File: src/rtl/oisc8_ram_arbiter.sv
`default_nettype none
// ============================================================================
// Module   : oisc8_ram_arbiter
// Purpose  : Shares the oisc8 processor RAM port between the stack, data-memory
//            and COM/DMA paths: round-robin with burst lock and starvation override.
// Revision : 1.0 - initial release
// ============================================================================
module oisc8_ram_arbiter #(
    parameter int NREQ     = 3,
    parameter int AW       = 24,
    parameter int DW       = 16,
    parameter int MAX_LOCK = 4,
    parameter int MAX_WAIT = 8
) (
    input  logic                 clk,
    input  logic                 rst,
    input  logic [NREQ-1:0]      req,
    input  logic [NREQ-1:0]      we,
    input  logic [NREQ-1:0]      lock,
    input  logic [NREQ*AW-1:0]   addr,
    input  logic [NREQ*DW-1:0]   wdata,
    output logic [NREQ-1:0]      gnt,
    output logic [NREQ-1:0]      rvalid,
    output logic [DW-1:0]        rdata,
    output logic [AW-1:0]        ram_addr,
    output logic                 ram_rd_en,
    output logic                 ram_wr_en,
    output logic [DW-1:0]        ram_wr_data,
    input  logic [DW-1:0]        ram_rd_data,
    output logic                 starved
);

    localparam int c_IDX_W = (NREQ > 1) ? $clog2(NREQ) : 1;
    localparam int c_LCK_W = $clog2(MAX_LOCK + 1);
    localparam int c_WT_W  = $clog2(MAX_WAIT + 1);
    localparam logic [c_IDX_W-1:0] c_LAST_RST = c_IDX_W'(NREQ - 1);
    localparam logic [c_LCK_W-1:0] c_MAX_LOCK = c_LCK_W'(MAX_LOCK);
    localparam logic [c_WT_W-1:0]  c_MAX_WAIT = c_WT_W'(MAX_WAIT);

    logic [c_IDX_W-1:0] r_last;
    logic               r_hold_lock;
    logic [c_LCK_W-1:0] r_lock_cnt;
    logic [c_WT_W-1:0]  r_wait [NREQ];
    logic [NREQ-1:0]    r_rvalid;
    logic               r_starved;

    logic               w_found;
    logic               w_by_starve;
    logic               w_by_lock;
    logic [c_IDX_W-1:0] w_grantee;
    logic [c_IDX_W-1:0] w_rr;
    logic [NREQ-1:0]    w_gnt;

    // Priority: starvation override, then lock hold, then round-robin after r_last.
    always_comb begin
        w_found     = 1'b0;
        w_by_starve = 1'b0;
        w_by_lock   = 1'b0;
        w_grantee   = r_last;
        w_rr        = '0;
        w_gnt       = '0;
        for (int i = 0; i < NREQ; i++) begin
            if (!w_found && req[i] && (r_wait[i] == c_MAX_WAIT)) begin
                w_found     = 1'b1;
                w_by_starve = 1'b1;
                w_grantee   = c_IDX_W'(i);
            end
        end
        if (!w_found && r_hold_lock && req[r_last] && (r_lock_cnt < c_MAX_LOCK)) begin
            w_found   = 1'b1;
            w_by_lock = 1'b1;
            w_grantee = r_last;
        end
        for (int k = 1; k <= NREQ; k++) begin
            w_rr = c_IDX_W'((int'(r_last) + k) % NREQ);
            if (!w_found && req[w_rr]) begin
                w_found   = 1'b1;
                w_grantee = w_rr;
            end
        end
        if (w_found && rst) begin
            w_gnt[w_grantee] = 1'b1;
        end
    end

    always_comb begin
        ram_addr    = '0;
        ram_wr_data = '0;
        ram_rd_en   = 1'b0;
        ram_wr_en   = 1'b0;
        for (int i = 0; i < NREQ; i++) begin
            if (w_gnt[i]) begin
                ram_addr    = addr[i*AW +: AW];
                ram_wr_data = wdata[i*DW +: DW];
                ram_wr_en   = we[i];
                ram_rd_en   = ~we[i];
            end
        end
    end

    always_ff @(posedge clk or negedge rst) begin
        if (!rst) begin
            r_last      <= c_LAST_RST;
            r_hold_lock <= 1'b0;
            r_lock_cnt  <= '0;
            r_rvalid    <= '0;
            r_starved   <= 1'b0;
            for (int i = 0; i < NREQ; i++) begin
                r_wait[i] <= '0;
            end
        end else begin
            r_rvalid  <= w_gnt & ~we;
            r_starved <= (|w_gnt) & w_by_starve;
            if (|w_gnt) begin
                r_last      <= w_grantee;
                r_hold_lock <= lock[w_grantee];
                r_lock_cnt  <= w_by_lock ? (r_lock_cnt + c_LCK_W'(1)) : c_LCK_W'(1);
            end else begin
                r_hold_lock <= 1'b0;
                r_lock_cnt  <= '0;
            end
            // A dropped request cancels itself, so its wait history is forgotten.
            for (int i = 0; i < NREQ; i++) begin
                if (!req[i] || w_gnt[i]) begin
                    r_wait[i] <= '0;
                end else if (r_wait[i] != c_MAX_WAIT) begin
                    r_wait[i] <= r_wait[i] + c_WT_W'(1);
                end
            end
        end
    end

    assign gnt     = w_gnt;
    assign rvalid  = r_rvalid;
    assign rdata   = ram_rd_data;
    assign starved = r_starved;

endmodule
`default_nettype wire

File: config.mk
export PLATFORM = asap7
export DESIGN_NAME = oisc8_ram_arbiter
export DESIGN_NICKNAME = d
export VERILOG_FILES = /design/src/rtl/oisc8_ram_arbiter.sv
export SDC_FILE = /design/constraint.sdc
export NUM_CORES = 1
export LEC_CHECK = 0
export BUFFER_PORTS_ARGS = -buffer_cell BUFx4_ASAP7_75t_R
export CAP_MARGIN = 20
export CORE_ASPECT_RATIO = 0.9
export CORE_UTILIZATION = 44
export CORNER = BC
export DETAILED_ROUTE_END_ITERATION = 7
export PLACE_DENSITY = 0.93
export SLEW_MARGIN = 10
export SYNTH_ARGS = -nofsm -noshare
export SYNTH_HDL_FRONTEND = slang
export SYNTH_SLANG_ARGS = --single-unit
File: constraint.sdc
# times in ps, capacitances in fF
create_clock -name clk -period 350 [get_ports clk]
set_input_delay 0 -clock clk [delete_from_list [all_inputs] [get_ports clk]]
set_output_delay 0 -clock clk [all_outputs]
set_load 5 [all_outputs]
---- Word-level counts from Yosys, hierarchy flattened ----
Index checks and enable logic that the tools add are counted.
W data, S select, Z words.
word-level totals
  output and inout bits ................... 65
  bits in registers ....................... 22
cells by class
  bitwise operators ....................... 6
  add/subtract/negate cells ............... 7
  multiplexer cells ....................... 49
  reduce and logical (&&, ||, !) cells .... 29
  magnitude comparators ................... 7
  divide/modulo/power cells ............... 3
  eq/ne operators ......................... 6
operators with widths
  cell                     count
  $mod A32 B3 Y32 const B  3
  $mux W24                 3
  $mux W16                 3
  $mux W4                  6
  $mux W1                  21
  $lt A2 B3 Y1 const B     5
  $mux W2                  7
  $logic_and A1 B1 Y1      13
  $add A4 B1 Y4 const B    3
  $eq A4 B4 Y1 const B     3
  $ne A4 B4 Y1 const B     3
  $bmux W1 S2              5
  $logic_not A1 Y1         9
  $mux W3                  3
  $add A2 B2 Y3 const B    2
  $reduce_bool A2 Y1       3
  $add A2 B1 Y3 const B    1
  $add A3 B1 Y3 const B    1
  $and A3 B3 Y3            1
  $logic_or A1 B1 Y1       3
  $lt A3 B3 Y1 const B     1
  $not A1 Y1               3
  $not A3 Y3               1
  $reduce_or A3 Y1         1
  other kinds (3)          3

---- Logic depth before layout (Yosys ltp) ----
Gate-level depths: netlist of the first run.
  word-level depth ........................ 33
  depth in mapped cells ................... 11
  depth with buffers taken out ............ 9

---- Worst setup path before layout of the first run ----
No wires, ideal clock.
  path kind ............................... reg2reg
  start point ............................. reg r_last[0]
  end point ............................... reg r_rvalid[0] (netlist: rvalid[0])
  slack ................................... 59.4 ps
  arrival time ............................ 276.0 ps
  data required time ...................... 335.4 ps
  period minus slack after synthesis ...... 290.6 ps
  stages on the path, launching flop included .. 11
  buffers on the path ..................... 1
  cell sequence ........................... DFFASRHQNx1 > BUFx3 > NAND2x1 > OA211x2 > AOI21x1 > OR5x1 > OA211x2 > AO21x2 > OR3x2 > INVx4 > AND2x2
on the way
  cells in the longest elaborated chain, start to end .. 20
  elaborated cells between the ends (all ways) .. 41
  those cells by class .................... add/sub (3); div (3); order compare (2); mux (22); bitwise (1); reduce/logical (10)
ends and longest elaborated chain
  what                                                      line  RTL
  start, declared                                           40    logic [c_IDX_W-1:0] r_last;
  start signal, assigned                                    103   r_last <= c_LAST_RST;
  start signal, assigned                                    115   r_last <= w_grantee;
  branches (longest 18 deep; another with $mod A32 B3 Y32)  --
  $mux W3 (*)                                               81    if (w_found && rst) begin
  net gnt[0]                                                22    output logic [NREQ-1:0] gnt,
  $and A3 B3 Y3 (*)                                         112   r_rvalid <= w_gnt & ~we;
  end signal, assigned                                      112
  end, declared                                             44    logic [NREQ-1:0] r_rvalid;
Mark *: on every way through the listed nets, which the timed path passes. The select of a mux whose other input is x is not followed.
A chain may end at the register's enable or synchronous reset.

---- Worst setup path in the final report of the first run ----
  start point ............................. reg r_last[1]
  end point ............................... out ram_wr_data[8]
on the way
  cells in the longest elaborated chain, start to end .. 22
  elaborated cells between the ends (all ways) .. 43
  those cells by class .................... add/sub (3); div (3); order compare (2); mux (25); reduce/logical (10)
ends and longest elaborated chain
  what                                                      line  RTL
  branches (longest 18 deep; another with $mod A32 B3 Y32)  --
  $mux W3 (*)                                               81
  $mux W16 (2 in series)                                    92    if (w_gnt[i]) begin
  $mux W16 (*)                                              92
  end, declared                                             28    output logic [DW-1:0] ram_wr_data,
Every way passes the cells marked *. The select of a mux whose other input is x is not followed.

==> results of run 1 <==
## logic make-up after synthesis
| group | after synthesis |
|---|---|
| buffers and inverters | 60 |
| flip-flops | 22 |
| other | 1 |
| AO/OA/AOI/OAI | 116 |
| XOR/XNOR | 7 |
| AND/OR/NAND/NOR | 104 |
## state kept, by name, summed over array words and instances, names as in the netlist
name,count
r_wait,12
r_lock_cnt,3
rvalid,3
r_last,2
r_hold_lock,1
starved,1
## layout make-up
class | count | share of cell area
clock buffers | 3 | 0.00362
inverters | 20 | 0.0159
well taps | 64 | 0.0309
tie cells | 22 | 0.0159
repair buffers | 222 | 0.369
flip-flops and latches | 22 | 0.138
multi-input cells | 227 | 0.425
clock inverters | 1 | 0.00121
## stage by stage
| stage | setup TNS, ps | utilization | instance area, µm² | setup WS (ps) | instances |
|---|---|---|---|---|---|
| final | 0 | 0.718 | 60.3 | 3.19 | 581 |
| after global routing | -82.0 | 0.718 | 60.3 | -5.01 | 581 |
| after CTS | 0 | 0.704 | 59.2 | 2.75 | 571 |
| after detailed placement | 0 | 0.677 | 56.9 | 17.0 | 542 |
| after global placement | 0 | 0.677 | 56.9 | 24.1 | 542 |
| after floorplan | 0 | - | 38.9 | 59.4 | 331 |
## cell usage in the layout (no fill, tap or decap), types with 4 or more instances in the layout
cell | Yosys | routed
BUFx3 | 3 | 18
OA211x2 | 4 | 4
AO21x2 | 1 | 4
OA21x2 | 4 | 4
AO22x1 | 84 | 84
BUFx4f | 0 | 6
BUFx4 | 0 | 174
AND2x2 | 50 | 49
DFFASRHQNx1 | 22 | 22
NOR2x1 | 4 | 4
AOI21x1 | 6 | 6
TIEHIx1 | 1 | 22
XOR2x2 | 4 | 4
NAND2x1 | 10 | 9
BUFx2 | 35 | 22
INVx1 | 18 | 18
AND4x1 | 9 | 9
AND3x1 | 13 | 13
OAI21x1 | 5 | 5
OR3x1 | 6 | 6
## what timing repair did
action                                  CTS  global route
hold buffers                             18             0
endpoints found under the setup margin   43            42
setup buffers                             7             9
resized for setup                         1            12
pin swaps                                 2             5
hold endpoints to repair                 40             0
gates cloned                              0             1
## path summary, 6_finish.rpt
kind                                              end  slack (ps)  cells past startpoint
worst max-delay path                   ram_wr_data[8]           3                     11
worst min-delay path                         rdata[6]         0.1                      0
worst max register to register  r_hold_lock$_DFF_PN0_          43                     11
worst min register to register  r_wait[6]$_DFFE_PN0P_          53                      2
max in group asynchronous       r_last[1]$_DFFE_PN1P_         297                      4
min in group asynchronous       r_wait[6]$_DFFE_PN0P_          12                      4
## worst register-to-register path: stages (launching register included)
cell and delay, ps:
DFFASRHQNx1 56, AND4x1 31, AO22x2 24, OR2x6 21
OR4x1 17, AND5x1 32, AO211x2 27, NAND2x2 8
INVx1 9, BUFx10 19, AO22x1 37, BUFx2 13
## layer usage
layer  track usage  vias to the layer above  share of wire
M1               -                     1532              -
M2           0.205                     1961           0.28
M3           0.205                      341           0.43
M4          0.0872                      133           0.19
M5          0.0444                        8          0.095
M6         0.00510                        0         0.0034
M7               0                        -              0
==> flow_summary.toml, run 1 <==
[run_status]
status = "finished clean"

[clock_tree]
clk_latency_ps = 37
cts.sinks = 22
cts_root_buffer = "BUFx2"
cts_inserted_buffers = 3
clockBufferDepth = 2
cts.clk_slew.worst_paths_ps = 30
h-tree-depth = 1
tritoncts = "built"

[synthesis]
synth_flop_cell = "DFFASRHQNx1"
synthTopCellsByArea = "AO22x1 29%, DFFASRHQNx1 22%, AND2x2 12%"
synth-compound-area-share = 0.391
synth_area_um2 = 37.9
syn_area_per_cell_um2 = 0.122
yosys.area.top_type = "AO22x1"
syn_inst = 310
ys_types = 34
synth_xor_xnor_area_share = 0.0296
seq_area_frac_synth = 0.220
synthSimpleGateAreaFrac = 0.251
synth_top_cells_by_count = "84 x AO22x1, 50 x AND2x2, 35 x BUFx2"
synth_top_area_share = 0.291
async_flop_share = 1.00
yosysWarnings = 1
yosysMostFrequentCell = "AO22x1"
synth_seq_cells = 22
synth_comb_area_leader = "compound AO/OA/AOI/OAI gates"
synth_adder_area_share = 0

[sta]
setup_viol = 0
slew_headroom = 0.776
report.final.slew_viol_count = 0
fin_skew_ps = 4.07
worst_hold_slack_ps = 0.103
fin_crit_sh = 0.991
period_needed_ps = 347
worst_slew_pin_slew_ps = 71.8
hold_violations = 0
rsz0062_at_grt = "yes"
max_freq_mhz = 2880

[layout]
antenna_cells = 0
fill_cells = 460
area.growth.synth_to_final_pct = 59.0
multi_input_area_um2 = 25.6
seq_area_um2 = 8.34
drive_above_1_share = 0.592
fin_nets = 665

[setup_path]
crit_path_max_fanout = 44
r2r-start = "r_wait[9]$_DFFE_PN0P_"
slowest_delay_ps = 55
cp-start-kind = "flop"
arrival_ps = 347
cp_top_family = "compound AO/OA/AOI/OAI gates"
endpoint_kind = "output pin"
crit_type = "flop to output pin"
critPathBufInv = 4
required_ps = 350
cp-startpoint = "r_last[1]$_DFFE_PN1P_"
crit_slowest_cell = "DFFASRHQNx1"
crit_chain = "BUFx3 -> OA211x2 -> AO21x2 -> OR4x1 -> AND5x1 -> AO211x2 -> NAND2x2 -> INVx1 -> BUFx10 -> AO22x1 -> BUFx4"

[detailed_routing]
first_pass_iters = 4
avgViaCountPerCell = 6.84
drtIter0Drc = 38
drc = 0
m3_length_um = 509
num_vias = 3975
detail-route-antenna-nets = 0
wirelength_m2_um = 337
post_drt_wl_per_cell_um = 2.06
drt-total-wl_um = 1190
wl_m4_um = 228

[floorplan]
dieArea_um2 = 127
start_util = 0.452
die_height_um = 10.8
core_um2 = 84.0
row_count = 32
ios = 212
die_x_um = 11.8

[min_path]
hold_path_class = "input port to output pin"
worstHoldStart = "ram_rd_data[6]"

[global_routing]
grtUsageTotal = 0.110
grt-ovfl-total = 0
grt_pass1_vias = 3893
grt_max_degree = 45
grt_pass1_wl_um = 1800

[job]
cap_violations = 0

[place]
port_buffers = 179
hpwl_um = 953
gp_congestion = 0.560
Power of run 1 is not shown: default switching activity piles up to over one toggle a cycle in this logic, so the estimate is an artifact.
==> run 2, diff against run 1 <==
SETUP_SLACK_MARGIN = 30.0   (was not set)
TNS_END_PERCENT = 5   (was not set)
==> flow_summary.toml, run 2 (same netlist as run 1, synthesis figures left out) <==
[detailed_routing]
drtIter0Drc = 35
drc = 0
post_drt_wl_per_cell_um = 2.35
detail-route-antenna-nets = 0
first_pass_iters = 3
avgViaCountPerCell = 7.18
drt-total-wl_um = 1420
num_vias = 4334

[floorplan]
core_um2 = 84.0
row_count = 32
dieArea_um2 = 127
start_util = 0.452
ios = 212
die_height_um = 10.8
die_x_um = 11.8

[sta]
fin_skew_ps = 3.93
report.final.slew_viol_count = 0
slew_headroom = 0.767
period_needed_ps = 340
hold_violations = 0
fin_crit_sh = 0.970
setup_viol = 0
rsz0062_at_grt = "yes"
max_freq_mhz = 2950
worst_slew_pin_slew_ps = 74.5
finalSetupTns_ps = 0

[setup_path]
reg2reg_slack_ps = 32
crit_type = "flop to output pin"
r2r_cells = 14
cp-start-kind = "flop"
r2r-start = "r_last[0]$_DFFE_PN0P_"
required_ps = 350
arrival_ps = 340
crit_path_max_fanout = 22
rr_endpoint = "r_hold_lock$_DFF_PN0_"
endpoint_kind = "output pin"

[clock_tree]
cts.clk_slew.worst_paths_ps = 31
tritoncts = "built"
clk_latency_ps = 37
cts.sinks = 22
clockBufferDepth = 2
cts_root_buffer = "BUFx2"
h-tree-depth = 1
cts_inserted_buffers = 3

[layout]
final_cell_mix = "138 x BUFx4, 49 x AND2x2, 45 x AO22x2, 45 x BUFx6f, 40 x AO22x1"
fill_cells = 366
largest_reg_flops = 12
multi_input_area_um2 = 26.5
layout_commonest_cell = "BUFx4"
antenna_cells = 0
fin_nets = 688
seq_area_um2 = 8.34
area.growth.synth_to_final_pct = 72.7
top_register = "r_wait"
drive_above_1_share = 0.696

[min_path]
hold_path_class = "input port to output pin"
hold_path_depth = 0
min_to = "rdata[0]"
worstHoldStart = "ram_rd_data[0]"

[place]
hpwl_um = 953
gp_congestion = 0.560
port_buffers = 179

[run_status]
status = "finished clean"

[global_routing]
grt-ovfl-total = 0
grt_pass1_vias = 4232
grtUsageTotal = 0.128
grt_pass1_wl_um = 2060
grt_max_degree = 44

[job]
cap_violations = 0
[run 2: critical path, stage by stage (launching register included)]
cell	delay, ps
DFFASRHQNx1	50
BUFx3	22
NAND2x1	8
OA211x2	25
AO21x1	19
OR5x1	35
BUFx3	16
AND4x1	16
AO211x2	23
NAND2x2	13
INVx3	11
BUFx12f	16
AO22x2	24
BUFx6f	14
[run 2: area by class of cell]
class / count / area share
Timing Repair Buffer: 244 / 0.405
Sequential cell: 22 / 0.127
Inverter: 20 / 0.0151
Multi-Input combinational cell: 228 / 0.405
Tap cell: 64 / 0.0285
Clock inverter: 1 / 0.00111
Tie cell: 22 / 0.0147
Clock buffer: 3 / 0.00334
[run 2: worst max-delay path by stage]
stage                     startpoint                  end  cells past startpoint
6_report       r_last[0]$_DFFE_PN0P_       ram_wr_data[6]                     13
2_1_floorplan  r_last[0]$_DFFE_PN0P_  rvalid[0]$_DFF_PN0_                     10
5_1_grt        r_last[0]$_DFFE_PN0P_       ram_wr_data[3]                     13
3_3_place_gp   r_last[0]$_DFFE_PN0P_            ram_rd_en                     11
3_5_place_dp   r_last[0]$_DFFE_PN0P_            ram_rd_en                     11
4_1_cts        r_last[0]$_DFFE_PN0P_       ram_wr_data[9]                     13
[run 2: metal layers]
metal / vias to the layer above / global-route usage / part of all wire / wire length [µm]
M7: - / 0 / 0 / 0
M3: 443 / 0.250 / 0.45 / 639
M2: 2164 / 0.242 / 0.27 / 386
M1: 1580 / - / - / -
M5: 8 / 0.0491 / 0.083 / 118
M4: 139 / 0.0866 / 0.19 / 270
M6: 0 / 0.00510 / 0.0028 / 4
[run 2: repair_timing]
| item | CTS | global route |
|---|---|---|
| hold endpoints to repair | 40 | 0 |
| setup buffers | 24 | 0 |
| cloned | 15 | 0 |
| gates resized for setup | 111 | 48 |
| pin swaps | 11 | 9 |
| hold buffers | 19 | 0 |
| setup endpoints to repair | 46 | 45 |
[run 2: stage by stage]
step	utilization	hold slack [ps]	setup slack (ps)	std cells	area, µm²
2_1_floorplan	-	-25.8	59.4	331	38.9
3_3_place_gp	0.677	0.103	24.1	542	56.9
6_report	0.780	0.101	10.5	604	65.5
5_1_grt	0.780	0.115	4.35	604	65.5
4_1_cts	0.768	0.103	18.2	604	64.5
3_5_place_dp	0.677	0.103	17.0	542	56.9
Power of run 2 is left out for the same reason.
